==> config.mk <==
export PLATFORM = asap7
export DESIGN_NAME = class_sum_accum_argmax
export DESIGN_NICKNAME = d
export VERILOG_FILES = /design/src/rtl/tm_pkg.sv /design/src/rtl/tm_sat_clamp_add.sv /design/src/rtl/class_sum_accum_argmax.sv
export SDC_FILE = /design/constraint.sdc
export NUM_CORES = 1
export LEC_CHECK = 0
export BUFFER_PORTS_ARGS = -buffer_cell BUFx2_ASAP7_75t_R
export CAP_MARGIN = 5
export CORE_MARGIN = 0.75
export CORE_UTILIZATION = 59
export CORNER = WC
export DETAILED_ROUTE_END_ITERATION = 16
export HOLD_SLACK_MARGIN = 12.0
export PLACE_DENSITY = 0.95
export REMOVE_ABC_BUFFERS = 1
export SLEW_MARGIN = 20
export SYNTH_ARGS = -nofsm -noshare
export SYNTH_HDL_FRONTEND = slang
export SYNTH_SLANG_ARGS = --single-unit
==> constraint.sdc <==
# times in ps, capacitances in fF
create_clock -name clk -period 2360 [get_ports clk]
set_clock_uncertainty 20 [all_clocks]
set_input_delay 118 -clock clk [delete_from_list [all_inputs] [get_ports clk]]
set_output_delay 118 -clock clk [all_outputs]
set_load 3 [all_outputs]
==> src/rtl/tm_pkg.sv <==
// Shared types and default widths for the class-sum voting datapath.
// Used by the per-class accumulator/argmax and the single-channel clamp path.
package tm_pkg;

  localparam int DEF_SUM_W     = 32;
  localparam int DEF_VOTE_W    = 8;
  localparam int DEF_THRESHOLD = 50;

  typedef enum logic [1:0] {
    IDLE   = 2'd0,
    ACCUM  = 2'd1,
    ARGMAX = 2'd2,
    DONE   = 2'd3
  } state_t;

  typedef logic signed [DEF_SUM_W-1:0] sum_t;

endpackage

==> src/rtl/tm_sat_clamp_add.sv <==
// Combinational signed sum + vote, clamped to [-THRESHOLD, +THRESHOLD].
// Zero latency; no handshake. The add has one guard bit so it cannot wrap.
module tm_sat_clamp_add #(
  parameter int SUM_W     = 32,
  parameter int VOTE_W    = 8,
  parameter int THRESHOLD = 50
) (
  input  logic signed [SUM_W-1:0]  sum_in,
  input  logic signed [VOTE_W-1:0] vote,
  output logic signed [SUM_W-1:0]  sum_out
);

  localparam logic signed [SUM_W:0] T_POS = (SUM_W+1)'(THRESHOLD);
  localparam logic signed [SUM_W:0] T_NEG = -T_POS;

  logic signed [SUM_W:0] wide;

  always_comb begin
    wide = {sum_in[SUM_W-1], sum_in} + {{(SUM_W+1-VOTE_W){vote[VOTE_W-1]}}, vote};
    if (wide > T_POS) begin
      sum_out = T_POS[SUM_W-1:0];
    end else if (wide < T_NEG) begin
      sum_out = T_NEG[SUM_W-1:0];
    end else begin
      sum_out = wide[SUM_W-1:0];
    end
  end

endmodule

==> src/rtl/class_sum_accum_argmax.sv <==
// Per-class clamped vote accumulator followed by a one-class-per-cycle argmax.
// pred_valid rises N_CLASSES+1 cycles after the last vote; held until pred_ready; stop_flag freezes all.
module class_sum_accum_argmax
  import tm_pkg::*;
#(
  parameter int N_CLASSES = 4,
  parameter int SUM_W     = DEF_SUM_W,
  parameter int VOTE_W    = DEF_VOTE_W,
  parameter int THRESHOLD = DEF_THRESHOLD,
  localparam int IDX_W    = $clog2(N_CLASSES)
) (
  input  logic                       clk,
  input  logic                       rst_flag,
  input  logic                       stop_flag,
  input  logic                       start,
  input  logic                       vote_valid,
  output logic                       vote_ready,
  input  logic [IDX_W-1:0]           vote_class,
  input  logic signed [VOTE_W-1:0]   vote_in,
  input  logic                       vote_last,
  output logic [N_CLASSES*SUM_W-1:0] class_sum_out,
  output logic                       pred_valid,
  input  logic                       pred_ready,
  output logic [IDX_W-1:0]           pred_class,
  output logic signed [SUM_W-1:0]    pred_sum,
  output logic                       busy
);

  localparam longint T_MAX = (64'sd1 <<< (SUM_W-1)) - (64'sd1 <<< (VOTE_W-1));

  if (N_CLASSES < 2 || THRESHOLD <= 0 || longint'(THRESHOLD) > T_MAX) begin : g_bad_params
    $error("class_sum_accum_argmax: illegal N_CLASSES/THRESHOLD for the chosen widths");
  end

  state_t state, state_nxt;

  logic signed [SUM_W-1:0] sums [N_CLASSES];
  logic [IDX_W-1:0]        scan_idx;
  logic signed [SUM_W-1:0] best_val;
  logic [IDX_W-1:0]        best_idx;

  logic                    vote_acc;
  logic                    scan_last;
  logic                    cand_better;
  logic signed [SUM_W-1:0] sel_sum;
  logic signed [SUM_W-1:0] upd_sum;
  logic signed [SUM_W-1:0] scan_val;
  logic signed [SUM_W-1:0] nxt_best_val;
  logic [IDX_W-1:0]        nxt_best_idx;

  assign vote_ready = (state == ACCUM) && !stop_flag && !start;
  assign vote_acc   = vote_valid && vote_ready;
  assign scan_last  = (scan_idx == IDX_W'(N_CLASSES-1));
  assign busy       = (state == ACCUM) || (state == ARGMAX);

  // Out-of-range class indices match no entry, so they read zero and write nothing.
  always_comb begin
    sel_sum  = '0;
    scan_val = '0;
    for (int k = 0; k < N_CLASSES; k++) begin
      if (vote_class == IDX_W'(k)) sel_sum = sums[k];
      if (scan_idx == IDX_W'(k))   scan_val = sums[k];
      class_sum_out[k*SUM_W +: SUM_W] = sums[k];
    end
  end

  tm_sat_clamp_add #(
    .SUM_W     (SUM_W),
    .VOTE_W    (VOTE_W),
    .THRESHOLD (THRESHOLD)
  ) u_clamp_add (
    .sum_in  (sel_sum),
    .vote    (vote_in),
    .sum_out (upd_sum)
  );

  // Index 0 always seeds; later classes win only when strictly greater.
  always_comb begin
    cand_better  = (scan_idx == '0) || (scan_val > best_val);
    nxt_best_val = cand_better ? scan_val : best_val;
    nxt_best_idx = cand_better ? scan_idx : best_idx;
  end

  always_comb begin
    state_nxt = state;
    if (!stop_flag) begin
      if (start) begin
        state_nxt = ACCUM;
      end else begin
        case (state)
          ACCUM:   if (vote_acc && vote_last) state_nxt = ARGMAX;
          ARGMAX:  if (scan_last) state_nxt = DONE;
          DONE:    if (pred_ready) state_nxt = IDLE;
          default: state_nxt = state;
        endcase
      end
    end
  end

  always_ff @(posedge clk or posedge rst_flag) begin
    if (rst_flag) begin
      state <= IDLE;
    end else begin
      state <= state_nxt;
    end
  end

  always_ff @(posedge clk or posedge rst_flag) begin
    if (rst_flag) begin
      for (int k = 0; k < N_CLASSES; k++) sums[k] <= '0;
      scan_idx   <= '0;
      best_val   <= '0;
      best_idx   <= '0;
      pred_valid <= 1'b0;
      pred_class <= '0;
      pred_sum   <= '0;
    end else if (!stop_flag) begin
      if (start) begin
        for (int k = 0; k < N_CLASSES; k++) sums[k] <= '0;
        scan_idx   <= '0;
        pred_valid <= 1'b0;
      end else begin
        case (state)
          ACCUM: begin
            scan_idx <= '0;
            for (int k = 0; k < N_CLASSES; k++) begin
              if (vote_acc && vote_class == IDX_W'(k)) sums[k] <= upd_sum;
            end
          end
          ARGMAX: begin
            best_val <= nxt_best_val;
            best_idx <= nxt_best_idx;
            scan_idx <= scan_idx + IDX_W'(1);
            if (scan_last) begin
              scan_idx   <= '0;
              pred_class <= nxt_best_idx;
              pred_sum   <= nxt_best_val;
              pred_valid <= 1'b1;
            end
          end
          DONE: begin
            if (pred_ready) pred_valid <= 1'b0;
          end
          default: begin
          end
        endcase
      end
    end
  end

endmodule

==> results.toml, run 1 <==
[sta]
finalHoldViolations = 0
rsz0062_at_grt = "no"
min_period_ps = 981
finalWorstSetupSlack_ps = 1379
tightestPinTransition_ps = 242
finalSetupViolations = 0
slew_headroom_pct = 24.5
period_share_pct = 41.6
slew_violations = 0
timing.setup.tns_ps = 0
max_freq_ghz = 1.02
fin_hold_ws_ps = 29.3

[hold_path]
min-delay-path-class = "input port to asynchronous set/reset pin"

[pwr]
p_leak_uw = 1.22
power_density_mw_per_mm2 = 1390
ir_worst_vdd_mv = 0.500

[floorplanning]
core_area_um2 = 170
die-area_um2 = 215
die_x_um = 14.6
start_util_pct = 60.0
ios = 182
rows = 48
die_h_um = 14.6

[cts]
cts_setup_buffers = 0
cts_resized = 0
root_buffer = "BUFx4"
clk_pin_slew_ps = 45
cts_buffer_depth = 2
holdBufCountCts = 0
clk_latency_ps = 98
tritoncts = "done"
htreeDepth = 3
cts_sinks = 101
cts-buffers-inserted = 9

[status]
status = "finished, final reports clean"

[yosys]
synth_seq_cells = 101
synthSimpleGateAreaFrac_pct = 15.8
synth_seq_area_share_pct = 37.5
synthTopCellsByArea = "DFFASRHQNx1, BUFx2, AO21x1, OAI22x1, AOI21x1"
avgSynthCellArea_um2 = 0.133
syn_area_um2 = 102
synth_compound_area_share_pct = 29.5
synthAdderAreaFrac_pct = 0.786
synthCells = 766
synth_warnings = 1
synth_comb_area_leader = "compound AO/OA/AOI/OAI gates"
ys_types = 46
synth-async-reset-ratio_pct = 100
yosys.area_share.xor_xnor_pct = 1.42
dominantRegCellSynth = "DFFASRHQNx1"
synth_top_area_share_pct = 37.5
synth.largest_area_cell = "DFFASRHQNx1"

[detailed_routing]
wl_per_cell_um = 2.02
drt-total-wl_um = 2090
drt.antenna.violating_nets = 0
num_vias = 7611
initialDrtViolationCount = 172
drc = 0
viasPerCell = 7.37
dr.pass1.iters = 4

[finish]
antenna_cells = 0
drive_gt1_share_pct = 34.3
regArea_um2 = 38.3
fin_cells = 1033
fin_area_um2 = 115
fill_cells = 830
syn_to_final_growth_pct = 13.1
final_nets = 951
multi_input_area_um2 = 48.5

[worst_setup_path]
cp_max_fo = 16
cp.required_ps = 2402
timing_worst_setup_path_type = "flop to flop"
cp.arrival_ps = 1023
end_kind = "flop"
reg2reg_slack_ps = 1379
worst_setup_path_start_kind = "flop"

[global_route]
grt.total_usage_pct = 11.7
grt_max_degree = 73
grt_pass1_vias = 6643
overflow = 0
grt_pass1_wl_um = 3260

[flow_run]
maxCapViolations = 0

[placed_design]
place_area_um2 = 112
gp_congestion = 0.553
place_inst = 1008
hpwl_um = 1620
place_ws_ps = 1329
port_buffers = 181
placed cells by master (no fill, tap or decap), types with 9 or more instances in the layout:
master,n
AOI221x1,9
OA21x2,22
DFFASRHQNx1,101
BUFx2,186
OAI22x1,39
OR3x1,20
BUFx4,9
AND3x1,21
AND2x2,21
AO21x1,65
TIEHIx1,101
OA211x2,28
AND4x1,10
NOR2x1,35
AOI21x1,40
INVx1,90
NAND2x1,39
worst paths after layout:
path / startpoint / end / depth (start not counted)
max: scan_idx[0] / best_val[13] / 12
min: rst_flag / best_val[19] / 3
max reg2reg: scan_idx[0] / best_val[13] / 12
min reg2reg: pred_sum[19] / pred_sum[19] / 1
max in group asynchronous: rst_flag / best_val[24] / 5
min in group clk: stop_flag / scan_idx[1] / 2
kinds of logic (layout without fill, tap and decap cells):
| logic type | Yosys count | count (layout) |
|---|---|---|
| fa+ha+maj | 5 | 5 |
| simple gates | 172 | 172 |
| compound gates | 244 | 244 |
| other cells | 1 | 101 |
| flops | 101 | 101 |
| xor+xnor | 9 | 9 |
| buf+inv | 234 | 305 |
cells in the mapped netlist (7+ instances only):
| cell type | number |
|---|---|
| AOI211x1 | 8 |
| AND2x2 | 21 |
| INVx1 | 92 |
| AND4x1 | 10 |
| NAND2x1 | 39 |
| DFFASRHQNx1 | 101 |
| AO21x1 | 66 |
| BUFx6f | 7 |
| OR3x1 | 20 |
| OAI22x1 | 39 |
| OR4x1 | 8 |
| AOI21x1 | 40 |
| OAI21x1 | 8 |
| BUFx2 | 125 |
| OA211x2 | 28 |
| NOR2x1 | 35 |
| AOI221x1 | 9 |
| AND3x1 | 21 |
| OA21x2 | 22 |
report_power, final:
part / total [uW] / switching, uW / leakage (uW) / internal (uW)
sequential: 62.0 / 12.6 / 0.260 / 49.2
combinational: 75.5 / 43.3 / 0.933 / 31.3
clock: 22.5 / 13.7 / 0.0302 / 8.76
total: 160 / 69.5 / 1.22 / 89.2
worst max-delay path: stages, from the launching register on:
cell	delay (ps)
DFFASRHQNx1	155
INVx1	95
OA211x2	103
OR2x2	50
AO22x1	42
OR5x1	72
OR3x1	59
NAND3x2	48
AO21x2	91
NOR2x2	74
BUFx10	65
BUFx6f	39
AOI21x1	22
registers in the layout, indices dropped and copies added, names as in the netlist:
| name | count |
|---|---|
| best_val | 32 |
| pred_sum | 32 |
| class_sum_out | 28 |
| best_idx | 2 |
| pred_class | 2 |
| scan_idx | 2 |
| state | 2 |
| pred_valid | 1 |
metrics by stage:
| step | power (uW) | utilization [%] |
|---|---|---|
| 2_1_floorplan | 118 | - |
| 3_3_place_gp | 136 | 65.7 |
| 3_5_place_dp | 137 | 65.7 |
| 4_1_cts | 159 | 66.9 |
| 5_1_grt | 165 | 67.8 |
| 6_report | 160 | 67.8 |
cell type report:
cell class,instances,share of cell area (%)
Multi-Input combinational cell,430,42.0
Sequential cell,101,33.2
Timing Repair Buffer,195,13.1
Tie cell,101,3.83
Inverter,94,3.67
Tap cell,96,2.43
Clock buffer,11,1.10
Clock inverter,5,0.632
per-layer routing:
layer	up-vias	share of wire (%)	track usage, %	wire length [um]
M7	-	0	0	0
M6	0	0	0	0
M5	0	5.3	4.66	110
M4	157	12	2.36	243
M3	670	50	23.6	1050
M2	4007	33	26.5	681
M1	2777	-	-	-
Power figures use the tool's default switching activity.
==> run 2: changes to the inputs <==
- ABC_AREA: unset -> 1
- CORE_UTILIZATION: 59 -> 51
- PLACE_DENSITY: 0.95 -> 0.88
- clock period: 2360 -> 885 ps (I/O delays scaled with it)
==> run 2 against run 1 <==
Effect of this change:
- global-route usage down 1.3 points
- via count rose by 22%
- final cell count up 33%
- clock-buffer cell count is the same
- routed wire length up 25%
- setup slack worse by 1300 ps
- register-to-register slack worse by 1300 ps
- combinational power grew to 7.2 times the previous value
- non-clock buffer count up 42
==> results.toml, run 2 <==
[status]
status = "finished, final reports clean"

[cts]
tritoncts = "done"
cts_buffer_depth = 2
root_buffer = "BUFx4"
clk_pin_slew_ps = 46
htreeDepth = 3
clk_latency_ps = 99
cts_resized = 0
cts_sinks = 101
cts-buffers-inserted = 9

[yosys]
ys_types = 35
synth_top_area_share_pct = 28.9
synthTopCellsByArea = "DFFASRHQNx1, OAI21x1, BUFx2, NAND2x2, AOI21x1"
synth_seq_cells = 101
synth.largest_area_cell = "DFFASRHQNx1"
synth-async-reset-ratio_pct = 100
synthCells = 1053
synth_seq_area_share_pct = 28.9
dominantRegCellSynth = "DFFASRHQNx1"
yosys-top-cells-count = "OAI21x1, INVx1, BUFx2"
syn_area_um2 = 132
synth_warnings = 1
avgSynthCellArea_um2 = 0.126
yosys.cell_count.top_type = "OAI21x1"

[global_route]
grt.m2_usage_pct = 23.1
overflow = 0
grt_pass1_wl_um = 4190
grt.total_usage_pct = 10.4
use_m3_pct = 22.2
grt_max_degree = 71
use_m4_pct = 2.85
busiest_layer = "M2"
grt_pass1_vias = 8784

[pwr]
ir_worst_vdd_mv = 2.89
power_density_mw_per_mm2 = 5400
p_leak_uw = 1.41
power_uw = 793

[placed_design]
hpwl_um = 2040
gp_congestion = 0.601
port_buffers = 181
place_inst = 1337
place_area_um2 = 143

[detailed_routing]
wl_per_cell_um = 1.90
dr.pass1.iters = 3
drt-total-wl_um = 2610
drc = 0
initialDrtViolationCount = 159
drt.antenna.violating_nets = 0
viasPerCell = 6.76
num_vias = 9299

[sta]
finalSetupViolations = 0
slew_violations = 0
timing.setup.tns_ps = 0
slew_headroom_pct = 9.15
rsz0062_at_grt = "no"
period_share_pct = 95.3
max_freq_ghz = 1.19
min_period_ps = 843
finalHoldViolations = 0
fin_hold_ws_ps = 17.8
tightestPinTransition_ps = 291

[hold_path]
hp-start = "start"
min-delay-path-class = "input port to flop"
min_path_cells = 4
hold_end = "pred_valid"

[worst_setup_path]
r2r-start = "class_sum_out[98]"
worst_setup_path_start_kind = "flop"
cp_max_fo = 4
cp_slowest_cell = "FAx1"
reg2reg_slack_ps = 42
critPathMaxStageDelay_ps = 128
timing_worst_setup_path_type = "flop to flop"
r2r_cells = 17
end_kind = "flop"
path_cells = "INVx1 -> NOR2x1 -> INVx1 -> OAI21x1 -> NAND2x2 -> OAI21x1 -> OAI21x1 -> NAND3x1 -> OA211x2 -> FAx1 -> INVx1 -> NOR2x1 -> NAND2x1 -> OAI21x1 -> NAND2x1 -> OAI21x1 -> AOI21x1"
cpMostUsedCell = "OAI21x1"
cp.arrival_ps = 891
cp.required_ps = 933
r2r-end = "class_sum_out[97]"

[finish]
fin_area_um2 = 147
syn_to_final_growth_pct = 11.0
drive_gt1_share_pct = 31.5
antenna_cells = 0
fin_cells = 1375
mostFrequentLayoutCell = "BUFx2"
final_nets = 1271
layout.cells.most_common_list = "BUFx2, OAI21x1, INVx1"

[floorplanning]
core_area_um2 = 256
die_h_um = 17.6
die-area_um2 = 310
ios = 182
start_util_pct = 51.6
rows = 59
die_x_um = 17.6

[flow_run]
maxCapViolations = 0
-- run 2: changes by cell type after synthesis, moves of 26 or more --
| cell | before | now |
|---|---|---|
| OA211x2 | 28 | 2 |
| NAND2x1 | 39 | 75 |
| NOR2x1 | 35 | 90 |
| NOR3x1 | 1 | 37 |
| AOI21x1 | 40 | 69 |
| INVx1 | 92 | 128 |
| OAI21x1 | 8 | 132 |
| OAI22x1 | 39 | 1 |
| NAND2x2 | 0 | 59 |
-- run 2: per-layer routing --
metal | part of all wire [%] | vias to the layer above | routed length [um]
M7 | 0 | - | 0
M4 | 12 | 113 | 311
M1 | - | 3569 | -
M6 | 0 | 0 | 0
M2 | 33 | 5005 | 862
M3 | 51 | 610 | 1340
M5 | 3.4 | 2 | 88
-- run 2: cell families after synthesis --
group / Yosys count / share of synthesized area (%)
other: 1 / 0.0330
and+or+nand+nor: 316 / 26.5
DFF: 101 / 28.9
AOI/OAI and AO/OA: 317 / 26.0
adders and majority gates: 2 / 0.308
xor gates and xnor gates: 29 / 3.51
buffers and inverters: 287 / 14.7
-- run 2: worst max path at each step --
stage,to,from
floorplan,best_val[10],class_sum_out[127]
global placement,class_sum_out[97],vote_class[0]
detailed placement,class_sum_out[1],vote_class[0]
CTS,pred_sum[11],scan_idx[1]
global route,class_sum_out[97],class_sum_out[98]
finish,class_sum_out[97],class_sum_out[98]
-- run 2: report_power, final --
group | switching, uW | total (uW) | internal [uW] | leakage (uW)
logic | 331 | 547 | 214 | 1.12
clock network | 35.9 | 56.4 | 20.5 | 0.0258
registers | 38.1 | 190 | 152 | 0.264
-- run 2: area by class of cell --
| class | count | area (um2) |
|---|---|---|
| fillers | 1276 | 109 |
| multi-input cells | 664 | 74.6 |
| flip-flops and latches | 101 | 38.3 |
| repair buffers | 237 | 18.4 |
| inverters | 138 | 6.23 |
| tie cells | 101 | 4.42 |
| well taps | 118 | 3.44 |
| clock buffers | 11 | 1.17 |
| clock inverters | 5 | 0.423 |
-- run 2: critical path: cells and delay by family, from the launching register on --
family                   cells  cell delay (ps)
AND/OR/NAND/NOR              6              182
AO/OA/AOI/OAI                7              258
flip-flops                   1              107
adder cells (fa/ha/maj)      1              128
buffers and inverters        3              112
-- run 2: what timing repair did --
| action | 4_1_cts | 5_1_grt |
|---|---|---|
| hold buffers | 7 | 2 |
| endpoints found under the hold margin | 69 | 18 |
| setup buffers | 0 | 9 |
| endpoints found under the setup margin | 0 | 43 |
-- run 2: through the flow --
stage / setup WS, ps / utilization (%)
after floorplan: -848 / -
after global placement: 42.2 / 55.8
after detailed placement: 29.0 / 55.8
after CTS: 24.1 / 56.6
after global routing: 3.29 / 57.3
final: 41.9 / 57.3
